$ cat src/rtl/div_controller.sv
// div_controller: signed restoring divider, one shift-subtract step per cycle, quotient toward zero.
// Optional DIV_ZERO_DETECT_EN adds a div_by_zero flag and an early exit for a zero divisor.
module div_controller #(
  parameter int WIDTH = 8
) (
  input  logic             clk,
  input  logic             rst,
  input  logic             start,
  input  logic [WIDTH-1:0] dividend,
  input  logic [WIDTH-1:0] divisor,
  output logic [WIDTH-1:0] quotient,
  output logic [WIDTH-1:0] remainder,
`ifdef DIV_ZERO_DETECT_EN
  output logic             div_by_zero,
`endif
  output logic             done
);
  localparam int CW = $clog2(WIDTH + 1);
`ifdef DIV_ZERO_DETECT_EN
  localparam bit ZD = 1'b1;
`else
  localparam bit ZD = 1'b0;
`endif
  typedef enum logic [1:0] {IDLE, RUN, FIX, DONE} state_t;
  state_t state_q, state_d;
  logic [CW-1:0] cnt_q, cnt_d;
  logic sn_q, sn_d, sq_q, sq_d, zf_q, zf_d, done_q, done_d, dz, ge;
  logic [WIDTH:0] dvs_q, dvs_d, shf;
  logic [WIDTH-1:0] acc_q, acc_d, par_q, par_d, quo_q, quo_d, rem_q, rem_d, mag;
`ifdef DIV_ZERO_DETECT_EN
  logic dbz_q, dbz_d;
  assign div_by_zero = dbz_q;
`endif
  assign quotient  = quo_q;
  assign remainder = rem_q;
  assign done      = done_q;
  // Dividend magnitude fits WIDTH bits even for the most-negative value; the divisor needs one more
  assign mag = dividend[WIDTH-1] ? -dividend : dividend;
  assign shf = {par_q, acc_q[WIDTH-1]};
  assign ge  = shf >= dvs_q;
  assign dz  = ZD && divisor == '0;
  always_ff @(posedge clk) begin
    if (rst) state_q <= IDLE;
    else     state_q <= state_d;
  end
  always_comb begin
    state_d = state_q;
    case (state_q)
      IDLE:    state_d = start ? (dz ? DONE : RUN) : IDLE;
      RUN:     state_d = cnt_q == CW'(WIDTH - 1) ? FIX : RUN;
      FIX:     state_d = DONE;
      default: state_d = IDLE;
    endcase
  end
  always_comb begin
    cnt_d  = cnt_q;
    sn_d   = sn_q;
    sq_d   = sq_q;
    zf_d   = zf_q;
    dvs_d  = dvs_q;
    acc_d  = acc_q;
    par_d  = par_q;
    quo_d  = quo_q;
    rem_d  = rem_q;
    done_d = 1'b0;
`ifdef DIV_ZERO_DETECT_EN
    dbz_d  = dbz_q;
`endif
    if (state_q == IDLE && start) begin
      cnt_d = '0;
      sn_d  = dividend[WIDTH-1];
      sq_d  = dividend[WIDTH-1] ^ divisor[WIDTH-1];
      zf_d  = dz;
      dvs_d = divisor[WIDTH-1] ? -{1'b1, divisor} : {1'b0, divisor};
      acc_d = mag;
      par_d = dz ? mag : '0;
    end
    if (state_q == RUN) begin
      cnt_d = cnt_q + CW'(1);
      acc_d = {acc_q[WIDTH-2:0], ge};
      par_d = ge ? WIDTH'(shf - dvs_q) : shf[WIDTH-1:0];
    end
    // Zero-divisor early exit finishes from DONE, keeping the remainder path shared
    if (state_q == FIX || (state_q == DONE && zf_q)) begin
      quo_d  = zf_q ? '1 : (sq_q ? -acc_q : acc_q);
      rem_d  = sn_q ? -par_q : par_q;
      done_d = 1'b1;
`ifdef DIV_ZERO_DETECT_EN
      dbz_d  = zf_q;
`endif
    end
  end
  always_ff @(posedge clk) begin
    if (rst) begin
      cnt_q  <= '0;
      sn_q   <= 1'b0;
      sq_q   <= 1'b0;
      zf_q   <= 1'b0;
      dvs_q  <= '0;
      acc_q  <= '0;
      par_q  <= '0;
      quo_q  <= '0;
      rem_q  <= '0;
      done_q <= 1'b0;
`ifdef DIV_ZERO_DETECT_EN
      dbz_q  <= 1'b0;
`endif
    end else begin
      cnt_q  <= cnt_d;
      sn_q   <= sn_d;
      sq_q   <= sq_d;
      zf_q   <= zf_d;
      dvs_q  <= dvs_d;
      acc_q  <= acc_d;
      par_q  <= par_d;
      quo_q  <= quo_d;
      rem_q  <= rem_d;
      done_q <= done_d;
`ifdef DIV_ZERO_DETECT_EN
      dbz_q  <= dbz_d;
`endif
    end
  end
endmodule

$ cat config.mk
export PLATFORM = ihp-sg13g2
export DESIGN_NAME = div_controller
export DESIGN_NICKNAME = d
export VERILOG_FILES = /design/src/rtl/div_controller.sv
export SDC_FILE = /design/constraint.sdc
export NUM_CORES = 1
export LEC_CHECK = 0
export BUFFER_PORTS_ARGS = -buffer_cell sg13g2_buf_2
export CORE_ASPECT_RATIO = 1.1
export CORE_UTILIZATION = 35
export DETAILED_ROUTE_END_ITERATION = 16
export PLACE_DENSITY = 0.56
export RECOVER_POWER = 100
export SLEW_MARGIN = 10
export SYNTH_ARGS = -nofsm -noshare
export SYNTH_HDL_FRONTEND = slang
export SYNTH_SLANG_ARGS = --single-unit
$ cat constraint.sdc
create_clock -name clk -period 1.8 [get_ports clk]
set_clock_uncertainty 0.15 [all_clocks]
set_input_delay 0.36 -clock clk [delete_from_list [all_inputs] [get_ports clk]]
set_output_delay 0.36 -clock clk [all_outputs]
set_load 0.005 [all_outputs]
$ cat ihp-sg13g2_excerpts/config.mk
# Some lines of ihp-sg13g2/config.mk
# The design's config.mk overrides what is set with ?=.
export DONT_USE_CELLS += \
sg13g2_lgcp_1 \
sg13g2_sighold \
sg13g2_slgcp_1 \
sg13g2_dfrbp_2
export IO_PLACER_V ?= Metal2
export IO_PLACER_H ?= Metal3
export CORE_MARGIN ?= 17.5
export PLACE_DENSITY ?= 0.65
export MIN_ROUTING_LAYER    ?= Metal2
export MAX_ROUTING_LAYER    ?= Metal5
$ cat ihp-sg13g2_excerpts/tech.lef
# Some lines of ihp-sg13g2/lef/sg13g2_tech.lef
LAYER Metal2
  TYPE ROUTING ;
  DIRECTION VERTICAL ;
  PITCH 0.48 ;
  WIDTH 0.20 ;
END Metal2
LAYER Metal3
  TYPE ROUTING ;
  DIRECTION HORIZONTAL ;
  PITCH 0.42 ;
  WIDTH 0.20 ;
END Metal3
LAYER Metal4
  TYPE ROUTING ;
  DIRECTION VERTICAL ;
  PITCH 0.48 ;
  WIDTH 0.20 ;
END Metal4
LAYER Metal5
  TYPE ROUTING ;
  DIRECTION HORIZONTAL ;
  PITCH 0.42 ;
  WIDTH 0.20 ;
END Metal5
# Some lines of ihp-sg13g2/lef/sg13g2_stdcell.lef
SITE CoreSite
  CLASS CORE ;
  SIZE 0.48 BY 3.78 ;
END CoreSite
$ cat ihp-sg13g2_excerpts/setRC.tcl
# Some lines of ihp-sg13g2/setRC.tcl
# Resistance in kohm and capacitance in pF, per um of wire. Final timing uses extracted values instead.
set_layer_rc -layer Metal2 -resistance 2.53519E-03 -capacitance 1.69121E-04
set_layer_rc -layer Metal3 -resistance 1.54329E-03 -capacitance 1.82832E-04
set_layer_rc -layer Metal4 -resistance 6.31424E-04 -capacitance 1.66454E-04
set_layer_rc -layer Metal5 -resistance 6.84051E-04 -capacitance 8.57431E-05
set_wire_rc -signal -resistance 2.07259E-03 -capacitance 1.73072E-04
set_wire_rc -clock -resistance 2.48603E-03 -capacitance 1.44812E-04
$ cat ihp-sg13g2_excerpts/cells.lib
/* Excerpt of the cell library that the flow read, with its values unchanged. Cells: for some kinds
   of gate, the type with the most instances after synthesis (run 1). Some cells of the worst setup
   path after layout (run 1) are included. Delay tables are given for some arcs of that path, cut to
   the rows and columns near its slews and loads. Of an arc's conditions, only those that set its
   delay on the path are kept. The other tables are samples, cut to their first index points.
   Everything else is left out. */
/* ihp-sg13g2/lib/sg13g2_stdcell_typ_1p20V_25C.lib */
library (sg13g2_stdcell_typ_1p20V_25C) {
  delay_model : table_lookup;
  capacitive_load_unit (1,pf);
  leakage_power_unit : "1pW";
  time_unit : "1ns";
  voltage_unit : "1V";
  nom_temperature : 25;
  nom_voltage : 1.2;
  operating_conditions (sg13g2_stdcell_typ_1p20V_25C) {
    process : 1;
    temperature : 25;
    voltage : 1.2;
  }
  lu_table_template (TIMING_DELAY_7x7ds1) {
    variable_1 : input_net_transition;
    variable_2 : total_output_net_capacitance;
  }
  power_lut_template (passive_POWER_7x1ds1) {
    variable_1 : input_transition_time;
  }
  cell (sg13g2_a221oi_1) {
    area : 14.5152;
    pin (Y) {
      direction : "output";
      function : "!((A1*A2)+(B1*B2)+C1)";
      timing () {
        related_pin : "B2";
        timing_sense : negative_unate;
        timing_type : combinational;
        when : "(A1 * !A2 * B1 * !C1)";
        cell_fall (TIMING_DELAY_7x7ds1) {
          index_1 ("0.0186, 0.0966, 0.174");
          index_2 ("0.001, 0.0234, 0.039");
          values ( \
            "0.0498867, 0.144557, 0.208951", \
            "0.0800068, 0.18212, 0.247017", \
            "0.100425, 0.214726, 0.282057" \
          );
        }
      }
    }
    pin (A1) {
      direction : "input";
      capacitance : 0.00296655;
      rise_capacitance : 0.00294125;
      fall_capacitance : 0.00299185;
    }
    pin (A2) {
      direction : "input";
      capacitance : 0.00300247;
      rise_capacitance : 0.00305076;
      fall_capacitance : 0.00295419;
    }
    pin (B1) {
      direction : "input";
      capacitance : 0.00292453;
      rise_capacitance : 0.00291621;
      fall_capacitance : 0.00293285;
    }
    pin (B2) {
      direction : "input";
      capacitance : 0.00302059;
      rise_capacitance : 0.00308525;
      fall_capacitance : 0.00295594;
    }
    pin (C1) {
      direction : "input";
      capacitance : 0.0028559;
      rise_capacitance : 0.00293337;
      fall_capacitance : 0.00277843;
    }
  }
  cell (sg13g2_dfrbpq_1) {
    area : 48.9888;
    cell_leakage_power : 510.516;
    pin (Q) {
      direction : "output";
      function : "IQ";
      timing () {
        related_pin : "CLK";
        timing_sense : non_unate;
        timing_type : rising_edge;
        cell_rise (TIMING_DELAY_7x7ds1) {
          index_1 ("0.0186, 0.0966, 0.174");
          index_2 ("0.001, 0.0234");
          values ( \
            "0.156312, 0.221556", \
            "0.193883, 0.259702", \
            "0.219552, 0.28525" \
          );
        }
      }
    }
    pin (CLK) {
      direction : "input";
      capacitance : 0.00276968;
      rise_capacitance : 0.00296935;
      fall_capacitance : 0.00253673;
      internal_power () {
        rise_power (passive_POWER_7x1ds1) {
          index_1 ("0.0186, 0.0966, 0.174");
          values ( \
            "0.0110468, 0.0106605, 0.0106869" \
          );
        }
      }
    }
    pin (D) {
      direction : "input";
      capacitance : 0.00141962;
      rise_capacitance : 0.00140953;
      fall_capacitance : 0.00142972;
    }
    pin (RESET_B) {
      direction : "input";
      capacitance : 0.00508666;
      rise_capacitance : 0.00509659;
      fall_capacitance : 0.00507838;
    }
    ff (IQ,IQN) {
      clear : "RESET_B'";
      clocked_on : "CLK";
      next_state : "D";
    }
  }
  cell (sg13g2_nand3b_1) {
    area : 12.7008;
    pin (Y) {
      direction : "output";
      function : "!(!A_N*B*C)";
      timing () {
        related_pin : "B";
        timing_sense : negative_unate;
        timing_type : combinational;
        cell_rise (TIMING_DELAY_7x7ds1) {
          index_1 ("0.0966, 0.174");
          index_2 ("0.001, 0.0234");
          values ( \
            "0.0570372, 0.136611", \
            "0.0722879, 0.171515" \
          );
        }
      }
    }
    pin (A_N) {
      direction : "input";
      capacitance : 0.00222256;
      rise_capacitance : 0.00225252;
      fall_capacitance : 0.00219259;
    }
    pin (B) {
      direction : "input";
      capacitance : 0.00297309;
      rise_capacitance : 0.00307879;
      fall_capacitance : 0.00286738;
    }
    pin (C) {
      direction : "input";
      capacitance : 0.00298984;
      rise_capacitance : 0.00311115;
      fall_capacitance : 0.00286853;
    }
  }
  cell (sg13g2_nor2_1) {
    area : 7.2576;
    cell_leakage_power : 82.9235;
    pin (Y) {
      direction : "output";
      function : "!(A+B)";
      timing () {
        related_pin : "B";
        timing_sense : negative_unate;
        timing_type : combinational;
        cell_fall (TIMING_DELAY_7x7ds1) {
          index_1 ("0.174, 0.3294");
          index_2 ("0.001, 0.0234, 0.039");
          values ( \
            "0.0545436, 0.154157, 0.198188", \
            "0.0688692, 0.205559, 0.262306" \
          );
        }
      }
    }
    pin (A) {
      direction : "input";
      capacitance : 0.00304068;
      rise_capacitance : 0.00301218;
      fall_capacitance : 0.00306918;
    }
    pin (B) {
      direction : "input";
      capacitance : 0.00291906;
      rise_capacitance : 0.00299277;
      fall_capacitance : 0.00284534;
    }
  }
  cell (sg13g2_o21ai_1) {
    area : 9.072;
    cell_leakage_power : 126.64;
    pin (Y) {
      direction : "output";
      function : "!((A1+A2)*B1)";
    }
    pin (A1) {
      direction : "input";
      capacitance : 0.00337155;
      rise_capacitance : 0.00346418;
      fall_capacitance : 0.00327892;
    }
    pin (A2) {
      direction : "input";
      capacitance : 0.0033406;
      rise_capacitance : 0.00352754;
      fall_capacitance : 0.00315366;
    }
    pin (B1) {
      direction : "input";
      capacitance : 0.00320963;
      rise_capacitance : 0.00329962;
      fall_capacitance : 0.00311964;
    }
  }
}
## Word level (Yosys, flattened, before mapping)

Index checks and enable logic that the tools add are counted.

- Add/sub/neg operators: 6
- Order comparisons: 1
- Equal/unequal tests: 3
- Muxes and demuxes: 15
- Bitwise operators: 1
- Reduce and logical (&&, ||, !) cells: 3

Operator list:

| operator | number |
|---|---|
| $mux 8 | 8 |
| $neg 8->8 | 3 |
| $ge 9x9->1 | 1 |
| $mux 9 | 1 |
| $neg 9->9 | 1 |
| $mux 4 | 2 |
| $sub 8x8->8 | 1 |
| $pmux 2 s3 | 1 |
| $add 4x1->4 const B | 1 |
| $eq 4x3->1 const B | 1 |
| $eq 2x1->1 const B | 1 |
| $eq 2x2->1 const B | 1 |
| $logic_not 2->1 | 1 |
| $mux 1 | 2 |
| $mux 2 | 1 |
| $reduce_bool 2->1 | 1 |
| $logic_and 1x1->1 | 1 |
| $xor 1x1->1 | 1 |

- Register bits: 50
- Input port bits: 19
- Output and inout port bits: 17
- Logic and storage cells: 39

## Longest topological paths before layout

Gate-level depths: netlist (run 1).

- Depth after elaboration: 4
- Gate-level depth with buffers: 8
- Mapped depth without buffers: 7

## Worst setup path before layout (run 1)

OpenSTA, ideal clock, no wires.

- Path type: reg2reg
- Start: reg dvs_q[0]
- End: reg par_q[0]
- Arrival: 1.213 ns
- Required time: 1.523 ns
- Setup slack: 0.310 ns
- Stages on the path, launching flop included: 8
- Buffers on the path: 0
- Clock period less this slack: 1.490 ns
- Path through: dfrbpq_1 -> nor2b_2 -> a221oi_1 -> o21ai_1 -> nor3_2 -> o21ai_1 -> a21oi_1 -> nand3b_1

- Cells in the longest elaborated chain, start to end: 3
- Elaborated cells on any way between the ends: 4
- Classes of those cells: add/sub: 1; order compare: 1; mux: 2

RTL lines:

| element | line | RTL |
|---|---|---|
| start: declaration | 28 | `logic [WIDTH:0] dvs_q, dvs_d, shf;` |
| start signal: assignment | 113 | `dvs_q <= dvs_d;` |
| $sub 8x8->8 / $ge 9x9->1 (equally long branches) | 81, 40 |  |
| $mux 8 (*) | 81 | `par_d = ge ? WIDTH'(shf - dvs_q) : shf[WIDTH-1:0];` |
| $mux 8 (*) | 78 | `if (state_q == RUN) begin` |
| end signal: assignment | 115 | `par_q <= par_d;` |
| end: declaration | 29 | `logic [WIDTH-1:0] acc_q, acc_d, par_q, par_d, quo_q, quo_d, rem_q, rem_d, mag;` |

Mark *: on every way between the ends. The rest lies on a longest branch, timed or not.
A chain may end at the register's enable or synchronous reset.

## Worst setup path after layout (run 1)

Ends and elaborated chain as after synthesis.

## Cells and area after synthesis (run 1), for the excerpt's cell types

Instances and area:

| cell type | number | area of all instances (um^2) |
|---|---|---|
| dfrbpq_1 | 49 | 2400.5 |
| nor2_1 | 45 | 326.6 |
| o21ai_1 | 39 | 353.8 |
| a221oi_1 | 4 | 58.1 |
| nand3b_1 | 3 | 38.1 |
| types not in the excerpt (29) | 246 | 2390.9 |
| total | 386 | 5567.9 |

## Slew, load and delay along the final worst setup path (run 1)

Loads are pin plus wire capacitance. Wire resistance can move a delay away from a plain table lookup.

- Path type: reg2reg
- Clock arrival at the launching flip-flop: 0.2307 ns

Arcs:

| cell type | arc | edge in and out | wire delay to the input (ns) | input transition (ns) | fanout | output load (pF) | arc delay (ns) | arrival at the output (ns) |
|---|---|---|---|---|---|---|---|---|
| dfrbpq_1 | CLK -> Q | rise -> rise | 0.0000 | 0.0519 | 3 | 0.0134 | 0.2086 | 0.4393 |
| nor2b_2 | B_N -> Y | rise -> rise | 0.0001 | 0.0632 | 4 | 0.0198 | 0.1558 | 0.5952 |
| a221oi_1 | B2 -> Y | rise -> fall | 0.0001 | 0.0974 | 4 | 0.0175 | 0.1556 | 0.7509 |
| nor4_1 | A -> Y | fall -> rise | 0.0003 | 0.1436 | 2 | 0.0096 | 0.2540 | 1.0052 |
| nor2_1 | B -> Y | rise -> fall | 0.0001 | 0.2146 | 4 | 0.0151 | 0.1271 | 1.1325 |
| a21oi_1 | A1 -> Y | fall -> rise | 0.0001 | 0.0946 | 7 | 0.0312 | 0.2554 | 1.3880 |
| nand4_1 | C -> Y | rise -> fall | 0.0005 | 0.2767 | 1 | 0.0038 | 0.1653 | 1.5538 |
| nand3b_1 | B -> Y | fall -> rise | 0.0000 | 0.1156 | 1 | 0.0020 | 0.0643 | 1.6182 |

- Arrival: 1.6182 ns
- Required time: 1.7640 ns
- Setup slack: 0.1459 ns

==> summary.txt, run 1 <==
Die
  • Initial Util: 36.1%
  • Die W: 155 um
  • # rows: 34
  • Taps Inserted: 0
  • Die Y: 167 um
  • # IOs: 36
  • Die area: 26000 um^2
  • Core Region: 15400 um^2

Timing
  • Maximum clock rate: 605 MHz
  • Setup_tns: 0 ns
  • Slew Limit Fails: 0
  • Final Hold Fails: 0
  • Rel. slew slack: 85.6%
  • PnR worst setup slack: 0.146 ns
  • Final period util: 91.9%
  • Final setup fails: 0
  • Hold_ws: 0.144 ns
  • Worst slew pin tran: 0.361 ns
  • Min cycle time layout: 1.65 ns
  • Max-fanout violation count: 0
  • RSZ-0062 raised after global routing: false

Clock network
  • CTS Hold Bufs: 0
  • CTS tree: done
  • Number of gates resized after CTS: 0
  • Root buffer cell: buf_4
  • Clock-pin slew of the registers on the worst-case setup and hold paths: 0.05 ns
  • Postcts setup bufs: 0
  • Num CTS Buffers: 9
  • CTS Sinks: 49
  • Deepest clock path buffer count: 2
  • H-tree depth: 3
  • Worst skew pair latency: 0.23 ns

Setup path
  • R2R Setup Slk: 0.15 ns
  • WS Path Type: flip-flop to flip-flop
  • CP arrival: 1.62 ns
  • CP startpoint: dvs_q[0]
  • RR Startpoint: dvs_q[0]
  • WP data required: 1.76 ns
  • Worst R2R Path Depth: 7
  • Crit path max-delay family: simple AND/OR/NAND/NOR gates
  • Critical-path cell list: nor2b_2 -> a221oi_1 -> nor4_1 -> nor2_1 -> a21oi_1 -> nand4_1 -> nand3b_1
  • RR Endpoint: par_q[0]
  • Startpoint types: flip-flop
  • CP Capture Type: flip-flop
  • CP bufs+invs: 0
  • Crit Path Max Fanout: 7
  • Critical path's slowest cell: a21oi_1
  • Cell depth of the worst setup path: 7
  • Worst setup path end: par_q[0]
  • CP max stage delay: 0.26 ns

Drt
  • Post-DRT Antenna Nets: 0
  • DRT Pass-1 Iters: 4
  • Remaining DRCs: 0
  • Final Routed Wirelength: 9.86 mm
  • Wire length per cell: 19.8 um
  • Vias after detailed routing: 2785
  • Vias/cell: 5.58
  • DR iter-0 viols: 184

Global routing
  • Pin count of the biggest net entering global routing: 9
  • Total Routing Usage GR: 5.47%
  • Number of global-route vias before repair: 2977
  • Gr ovfl total: 0
  • First-pass GRT wire length: 16.8 mm
  • Initial antenna violation count: 0

Power and ir drop
  • Leakage: 571 nW
  • PD cells: 359 nW/um^2
  • Design Power: 2.32 mW
  • Worst vdd ir: 5.13 mV

Synthesis
  • Simple-gate portion of the synthesized area: 29.5%
  • Netlist cell types: 34
  • Seq/Total Area, Yosys: 43.1%
  • Top_reg_cell synth: dfrbpq_1
  • Largest family of logic cells by synthesized area: simple AND/OR/NAND/NOR gates
  • Post-synthesis mux area share: 0%
  • Fraction of synthesized cell area in xor and xnor cells: 8.08%
  • Warnings, synthesis: 1
  • Yosys reg bits: 49
  • Post-Synthesis Cell Area: 5570 um^2
  • Post-Synthesis Cells: 386
  • Syn avg cell area: 14.4 um^2
  • Compound-Gate Fraction of Synth Area: 15.7%

Final layout
  • Fill cells: 1018
  • Commonest cells after routing, fill and taps aside: dfrbpq_1, tiehi, buf_1
  • Share of post-route cells with drive strength above 1: 6.41%
  • Layout area overhead: 15.9%
  • Antenna Cells: 0
  • NumNets Final: 513

Placed design
  • Dpl hpwl: 7.87 mm
  • Global placer's final weighted congestion: 0.495
  • IO buf count: 35
  • Pre-CTS WS: 0.177 ns

Job
  • Max-Cap Viols: 0

Outcome
  • Status: completed

Min path
  • Worst hold-check path type: flip-flop to flip-flop
==> synthesized netlist by cell type (2+ instances only) <==
library cell | number | area [um^2]
inv_1 | 12 | 65.3
nand2b_1 | 18 | 163
xor2_1 | 7 | 102
a221oi_1 | 4 | 58.1
nand2_1 | 34 | 247
a21oi_1 | 28 | 254
nand3_1 | 15 | 136
nor2b_1 | 20 | 181
dfrbpq_1 | 49 | 2400
o21ai_1 | 39 | 354
a21o_1 | 4 | 50.8
nand4_1 | 4 | 43.5
or3_1 | 3 | 38.1
nor3_1 | 24 | 218
a22oi_1 | 13 | 141
nand3b_1 | 3 | 38.1
xnor2_1 | 24 | 348
buf_1 | 14 | 102
and3_1 | 2 | 25.4
and2_1 | 8 | 72.6
nor2_1 | 45 | 327
nor4_1 | 4 | 43.5
==> logic make-up after synthesis <==
family,count (synthesis)
AND/OR/NAND/NOR,188
other,1
flip-flops,49
XOR/XNOR,31
AO/OA/AOI/OAI,89
buffers and inverters,28
==> layout make-up <==
cell class | instances | area (um^2) | area share (%)
multi-input combinational | 308 | 2960 | 45.9
sequential | 49 | 2400 | 37.2
timing repair buffer | 64 | 494 | 7.65
tie | 49 | 356 | 5.51
clock buffer | 9 | 131 | 2.02
inverter | 13 | 72.6 | 1.12
clock inverter | 7 | 38.1 | 0.590
==> report_power, final <==
part           internal [mW]  total [mW]  switching [mW]
Sequential              1.52        1.56          0.0344
Clock                  0.196       0.449           0.252
Combinational          0.131       0.316           0.185
Total                   1.85        2.32           0.471
==> registers in the layout (all words and copies together), names as in the netlist <==
register / cells
cnt_q: 4
sn_q: 1
done: 1
par_q: 8
dvs_q: 8
remainder: 8
quotient: 8
state_q: 2
sq_q: 1
acc_q: 8
==> worst register-to-register path, delay by kind of cell, from the launching register on <==
family / cells / stage delay [ns]
flip-flops: 1 / 0.21
AND/OR/NAND/NOR: 5 / 0.77
AO/OA/AOI/OAI: 2 / 0.42
==> worst min path at each step <==
stage / from / endpoint / slack, ns / depth (start not counted)
floorplan: remainder[7] / remainder[7] / 0.13 / 2
global placement: remainder[6] / remainder[6] / 0.13 / 2
detailed placement: remainder[7] / remainder[7] / 0.14 / 2
CTS: rst / state_q[0] / 0.12 / 2
global route: divisor[0] / dvs_q[0] / 0.16 / 3
finish: remainder[7] / remainder[7] / 0.14 / 2
==> stage by stage <==
step                      util, %  area (um^2)  cells
final                        41.8         6450    499
after floorplan                 -         5920    434
after global placement       41.1         6340    483
after CTS                    42.2         6510    499
after global routing         41.8         6450    499
after detailed placement     41.1         6340    483
==> routing by layer <==
metal	GRT usage (%)	share of wire [%]	vias up	routed length, um
Metal5	0	0.071	-	7
Metal4	0	1.7	5	165
Metal3	9.74	50	43	4930
Metal2	12.4	48	1204	4760
Metal1	-	-	1533	-
Note: power is estimated with default switching activity, not from simulation.
==> run 2, diff against run 1 <==
CORE_UTILIZATION = 59   (was 35)
PLACE_DENSITY = 0.85   (was 0.56)
==> summary.txt, run 2 (synthesis results as in run 1) <==
Clock network
  • Deepest clock path buffer count: 2 (unchanged)
  • Num CTS Buffers: 9 (unchanged)
  • Worst skew pair latency: 0.23 ns (about the same)
  • Root buffer cell: buf_4 (unchanged)
  • CTS tree: done (unchanged)
  • H-tree depth: 3 (unchanged)
  • CTS Sinks: 49 (unchanged)
  • Clock-pin slew of the registers on the worst-case setup and hold paths: 0.05 ns (about the same)

Timing
  • Final period util: 92.2% (was 91.9%)
  • Slew Limit Fails: 0 (unchanged)
  • Setup_tns: 0 ns (unchanged)
  • Rel. slew slack: 86.1% (was 85.6%)
  • Worst slew pin tran: 0.349 ns (was 0.361 ns)
  • Final setup fails: 0 (unchanged)
  • Max-fanout violation count: 0 (unchanged)
  • Min cycle time layout: 1.66 ns (was 1.65 ns)
  • Hold_ws: 0.153 ns (was 0.144 ns)
  • Final Hold Fails: 0 (unchanged)
  • PnR worst setup slack: 0.140 ns (was 0.146 ns)
  • Maximum clock rate: 602 MHz (was 605 MHz)
  • RSZ-0062 raised after global routing: false (unchanged)

Final layout
  • End-of-flow core utilization: 71.2% (was 41.8%)
  • Layout area overhead: 15.8% (was 15.9%)
  • Final instance area: 6450 um^2 (about the same)
  • Antenna Cells: 0 (unchanged)
  • Share of post-route cells with drive strength above 1: 6.84% (was 6.41%)
  • Fill cells: 484 (was 1018)
  • Commonest cells after routing, fill and taps aside: dfrbpq_1, tiehi, nor2_1, buf_1, o21ai_1 (was dfrbpq_1, tiehi, buf_1)
  • Count of non-filler cells in the finished layout: 497 (was 499)
  • NumNets Final: 511 (was 513)

Drt
  • Vias/cell: 5.85 (was 5.58)
  • DRT Pass-1 Iters: 4 (unchanged)
  • Post-DRT Antenna Nets: 0 (unchanged)
  • Wire length per cell: 20.2 um (was 19.8 um)
  • DR iter-0 viols: 239 (was 184)
  • Final Routed Wirelength: 10.0 mm (was 9.86 mm)
  • Vias after detailed routing: 2908 (was 2785)
  • Remaining DRCs: 0 (unchanged)

Setup path
  • CP Capture Type: flip-flop (unchanged)
  • WS Path Type: flip-flop to flip-flop (unchanged)
  • CP max stage delay: 0.30 ns (was 0.26 ns)
  • Startpoint types: flip-flop (unchanged)
  • Crit Path Max Fanout: 6 (was 7)
  • WP data required: 1.76 ns (about the same)
  • Critical path's slowest cell: a221oi_1 (was a21oi_1)
  • R2R Setup Slk: 0.14 ns (was 0.15 ns)
  • Worst path most repeated cell: o21ai_1
  • CP arrival: 1.62 ns (about the same)
  • Critical-path cell list: nor2b_2 -> a221oi_1 -> o21ai_1 -> or3_1 -> a21oi_2 -> o21ai_1 -> a21oi_1 (was nor2b_2 -> a221oi_1 -> nor4_1 -> nor2_1 -> a21oi_1 -> nand4_1 -> nand3b_1)

Placed design
  • Dpl hpwl: 7.83 mm (was 7.87 mm)
  • Global placer's final weighted congestion: 0.503 (was 0.495)
  • Area after DPL: 6290 um^2 (was 6340 um^2)
  • Pre-CTS WS: 0.153 ns (was 0.177 ns)
  • Cells after DPL: 479 (was 483)
  • IO buf count: 35 (unchanged)

Min path
  • Worst hold-check path type: primary input to flip-flop (was flip-flop to flip-flop)

Die
  • Core Region: 9060 um^2 (was 15400 um^2)
  • Taps Inserted: 0 (unchanged)
  • Initial Util: 61.5% (was 36.1%)
  • Die Y: 137 um (was 167 um)
  • Die W: 128 um (was 155 um)
  • # IOs: 36 (unchanged)
  • # rows: 26 (was 34)
  • Die area: 17500 um^2 (was 26000 um^2)

Global routing
  • Initial antenna violation count: 0 (unchanged)
  • Gr ovfl total: 0 (unchanged)
  • Number of global-route vias before repair: 2896 (was 2977)
  • Pin count of the biggest net entering global routing: 9 (unchanged)
  • Total Routing Usage GR: 8.25% (was 5.47%)
  • First-pass GRT wire length: 16.9 mm (was 16.8 mm)

Power and ir drop
  • Leakage: 181 nW (was 571 nW)
  • PD cells: 361 nW/um^2 (was 359 nW/um^2)
  • Worst vdd ir: 9.34 mV (was 5.13 mV)
  • Design Power: 2.32 mW (about the same)

Job
  • Max-Cap Viols: 0 (unchanged)

Outcome
  • Status: completed (unchanged)
-- run 2: changes by cell type in the layout (fill, tap and decap cells not counted) --
cell / change
a21oi_2: +1
buf_1: -3
buf_2: +1
a21oi_1: -1
-- run 2: per-layer routing --
metal | track usage, % | vias to the layer above | wire length, um
Metal1 | - | 1535 | -
Metal2 | 21.1 | 1278 | 5110
Metal3 | 12.7 | 92 | 4270
Metal4 | 0 | 3 | 623
Metal5 | 0 | - | 20
-- run 2: final cells by class --
| cell class | instances | area (um^2) | area share [%] |
|---|---|---|---|
| clock inverter | 7 | 38.1 | 0.591 |
| multi-input combinational | 308 | 2970 | 46.0 |
| tie | 49 | 356 | 5.52 |
| timing repair buffer | 62 | 481 | 7.46 |
| inverter | 13 | 72.6 | 1.13 |
| clock buffer | 9 | 131 | 2.03 |
| sequential | 49 | 2400 | 37.2 |
-- run 2: path summary, 6_finish.rpt --
path	end	startpoint	cells after the start
setup / recovery	acc_q[0]	acc_q[7]	7
hold / removal	acc_q[0]	rst	2
setup reg to reg	acc_q[0]	acc_q[7]	7
hold reg to reg	remainder[0]	remainder[0]	2
-- run 2: critical path: cells and delay by family (launching register included) --
kind / cells / cell delay [ns]
compound gates: 5 / 0.85
simple gates: 2 / 0.29
flops: 1 / 0.25
-- run 2: where the power goes --
group	switching (mW)	internal [mW]
Clock	0.242	0.196
Sequential	0.0359	1.52
Combinational	0.195	0.134
-- run 2: timing repair --
item,in CTS,in global routing
setup buffers,0,2
gates resized for setup,0,1
hold buffers,0,0
setup endpoints to repair,0,5
==> run 3, diff against run 2 <==
ABC_AREA = 1   (was not set)
CORE_UTILIZATION = 58   (was 59)
PLACE_DENSITY = 0.84   (was 0.85)
==> summary.txt, run 3 <==
Outcome
  • Status: completed (unchanged)

Die
  • Die W: 124 um (was 128 um)
  • Initial Util: 60.5% (was 61.5%)
  • Taps Inserted: 0 (unchanged)
  • Die area: 16500 um^2 (was 17500 um^2)
  • Die Y: 133 um (was 137 um)
  • # IOs: 36 (unchanged)
  • Core Region: 8350 um^2 (was 9060 um^2)
  • # rows: 25 (was 26)

Setup path
  • Worst path most repeated cell: nand2_2 (was o21ai_1)
  • RR Startpoint: par_q[0] (was acc_q[7])
  • Critical-path cell list: inv_8 -> nand2_2 -> a21oi_2 -> nand2_2 -> nand3_1 -> nand2_2 -> nand2_2 -> nand2_2 -> nand2_2 -> nand3_1 -> nand3_1 -> nand2_2 -> buf_2 -> a21oi_1 -> o21ai_1 -> a21oi_1 (was nor2b_2 -> a221oi_1 -> o21ai_1 -> or3_1 -> a21oi_2 -> o21ai_1 -> a21oi_1)
  • CP startpoint: par_q[0] (was acc_q[7])
  • WP data required: 1.75 ns (was 1.76 ns)
  • CP max stage delay: 0.25 ns (was 0.30 ns)
  • Critical path's slowest cell: dfrbpq_1 (was a221oi_1)
  • CP arrival: 1.64 ns (was 1.62 ns)
  • Crit Path Max Fanout: 5 (was 6)
  • Crit path max-delay family: simple AND/OR/NAND/NOR gates (was compound AO/OA/AOI/OAI gates)
  • CP Capture Type: flip-flop (unchanged)
  • Startpoint types: flip-flop (unchanged)
  • CP bufs+invs: 2 (was 0)
  • WS Path Type: flip-flop to flip-flop (unchanged)

Global routing
  • Total Routing Usage GR: 7.44% (was 8.25%)
  • Pin count of the biggest net entering global routing: 9 (unchanged)
  • First-pass GRT wire length: 13.9 mm (was 16.9 mm)
  • Gr ovfl total: 0 (unchanged)
  • Number of global-route vias before repair: 2460 (was 2896)
  • Initial antenna violation count: 0 (unchanged)

Drt
  • Routed wl Metal3: 3.84 mm (was 4.27 mm)
  • Total Metal4 wirelength after detailed routing: 337 um (was 623 um)
  • Vias/cell: 5.45 (was 5.85)
  • Wire length per cell: 18.9 um (was 20.2 um)
  • DRT Pass-1 Iters: 4 (unchanged)
  • Final Routed Wirelength: 8.50 mm (was 10.0 mm)
  • Remaining DRCs: 0 (unchanged)
  • Vias after detailed routing: 2447 (was 2908)
  • DR iter-0 viols: 153 (was 239)
  • Post-DRT Antenna Nets: 0 (unchanged)
  • Metal2 WL: 4.32 mm (was 5.11 mm)

Clock network
  • H-tree depth: 3 (unchanged)
  • CTS Hold Bufs: 0 (unchanged)
  • Root buffer cell: buf_4 (unchanged)
  • CTS Sinks: 49 (unchanged)
  • Deepest clock path buffer count: 2 (unchanged)
  • CTS tree: done (unchanged)
  • Worst skew pair latency: 0.23 ns (about the same)
  • Num CTS Buffers: 9 (unchanged)
  • Clock-pin slew of the registers on the worst-case setup and hold paths: 0.05 ns (about the same)

Final layout
  • Most common cell after layout, fill and taps aside: nand2_1
  • Fill cells: 426 (was 484)
  • Layout area overhead: 17.5% (was 15.8%)
  • NumNets Final: 463 (was 511)
  • End-of-flow core utilization: 71.0% (was 71.2%)
  • Register area: 2400 um^2 (about the same)
  • Antenna Cells: 0 (unchanged)
  • Area of the multi-input gates: 2320 um^2 (was 2970 um^2)
  • Commonest cells after routing, fill and taps aside: nand2_1, tiehi, dfrbpq_1 (was dfrbpq_1, tiehi, nor2_1, buf_1, o21ai_1)
  • Share of post-route cells with drive strength above 1: 10.0% (was 6.84%)
  • Count of non-filler cells in the finished layout: 449 (was 497)

Synthesis
  • Syn avg cell area: 15.0 um^2 (was 14.4 um^2)
  • Warnings, synthesis: 1 (unchanged)
  • Post-Synthesis Cell Area: 5050 um^2 (was 5570 um^2)
  • Top_reg_cell synth: dfrbpq_1 (unchanged)
  • Seq/Total Area, Yosys: 47.6% (was 43.1%)
  • Synth top area share: 47.6% (was 43.1%)
  • Commonest cells post-synth: nand2_1, dfrbpq_1, a21oi_1 (was dfrbpq_1, nor2_1, o21ai_1)
  • Most common cell in the synthesized netlist: nand2_1 (was dfrbpq_1)
  • Post-Synthesis Cells: 337 (was 386)
  • Ranking of synthesized cells by area: dfrbpq_1, a21oi_1, nand2_1 (was dfrbpq_1, o21ai_1, xnor2_1)
  • Synth area leader: dfrbpq_1 (unchanged)
  • Yosys reg bits: 49 (unchanged)
  • Netlist cell types: 27 (was 34)

Timing
  • Worst slew pin tran: 0.180 ns (was 0.349 ns)
  • Slew Limit Fails: 0 (unchanged)
  • Rel. slew slack: 92.8% (was 86.1%)
  • Final setup fails: 0 (unchanged)
  • Maximum clock rate: 594 MHz (was 602 MHz)
  • Final Hold Fails: 0 (unchanged)
  • Max-fanout violation count: 0 (unchanged)
  • Min cycle time layout: 1.68 ns (was 1.66 ns)
  • Final period util: 93.6% (was 92.2%)
  • Hold_ws: 0.156 ns (was 0.153 ns)
  • PnR worst setup slack: 0.116 ns (was 0.140 ns)

Placed design
  • Dpl hpwl: 6.77 mm (was 7.83 mm)
  • Cells after DPL: 430 (was 479)
  • Pre-CTS WS: 0.0994 ns (was 0.153 ns)
  • IO buf count: 35 (unchanged)
  • Global placer's final weighted congestion: 0.512 (was 0.503)

Power and ir drop
  • Design Power: 2.40 mW (was 2.32 mW)
  • Leakage: 172 nW (was 181 nW)
  • PD cells: 405 nW/um^2 (was 361 nW/um^2)
  • Worst vdd ir: 4.73 mV (was 9.34 mV)

Min path
  • Worst hold-check path type: primary input to flip-flop (unchanged)
  • Critical hold path startpoint: rst (unchanged)

Job
  • Max-Cap Viols: 0 (unchanged)
==> run 3: cell count changes after synthesis, sizes merged, moves of 6 or more <==
cell    before  now
a21oi       29   50
a22oi       13   19
and2         8    0
inv         13   34
nand2       34   58
nand2b      19    6
nand3       15    9
nor2        45   19
nor2b       21    3
nor3        25    2
==> run 3: metrics by stage <==
step	TNS (ns)	instance area [um^2]
floorplan	0	5390
global placement	0	5780
detailed placement	0	5780
CTS	0	5950
global route	-0.0167	5930
finish	0	5930
==> run 3: area by class of cell <==
class                      count  area share, %
clock buffer                   9           2.20
clock inverter                 7          0.643
inverter                      34           3.43
multi-input combinational    240           39.1
sequential                    49           40.5
tie                           49           6.00
timing repair buffer          61           8.08
==> run 3: worst register-to-register path: cells and delay by family (launching register included) <==
| family | cells | stage delay [ns] |
|---|---|---|
| AND/OR/NAND/NOR | 10 | 0.64 |
| AO/OA/AOI/OAI | 4 | 0.35 |
| flip-flops | 1 | 0.25 |
| buffers and inverters | 2 | 0.17 |
==> run 3: worst paths after layout <==
path | end | slack, ns | cells past startpoint
max | par_q[3] | 0.12 | 16
min | par_q[2] | 0.16 | 2
max reg2reg | par_q[3] | 0.12 | 16
min reg2reg | state_q[0] | 0.16 | 1
==> run 3: kinds of logic (layout without fill, tap and decap cells) <==
kind of cell	count (synthesis)	after routing	synth area share (%)
xor+xnor	30	30	8.63
simple gates	102	102	16.4
buf+inv	47	111	6.33
compound gates	108	108	20.9
other cells	1	49	0.144
flops	49	49	47.6
==> run 3: report_power, final <==
part           switching, mW  total (mW)  internal [mW]
combinational          0.235       0.390          0.154
clock                  0.243       0.439          0.196
sequential            0.0381        1.57           1.54
==> run 3: repair_timing <==
item                       CTS  global route
setup buffers                0             3
resized for setup            0             1
setup endpoints to repair    0             6
hold endpoints to repair     0             0
==> run 3: routing by layer <==
layer | track usage (%) | part of all wire [%]
Metal3 | 11.4 | 45
Metal4 | 0.0871 | 4.0
Metal5 | 0 | 0
Metal2 | 19.4 | 51
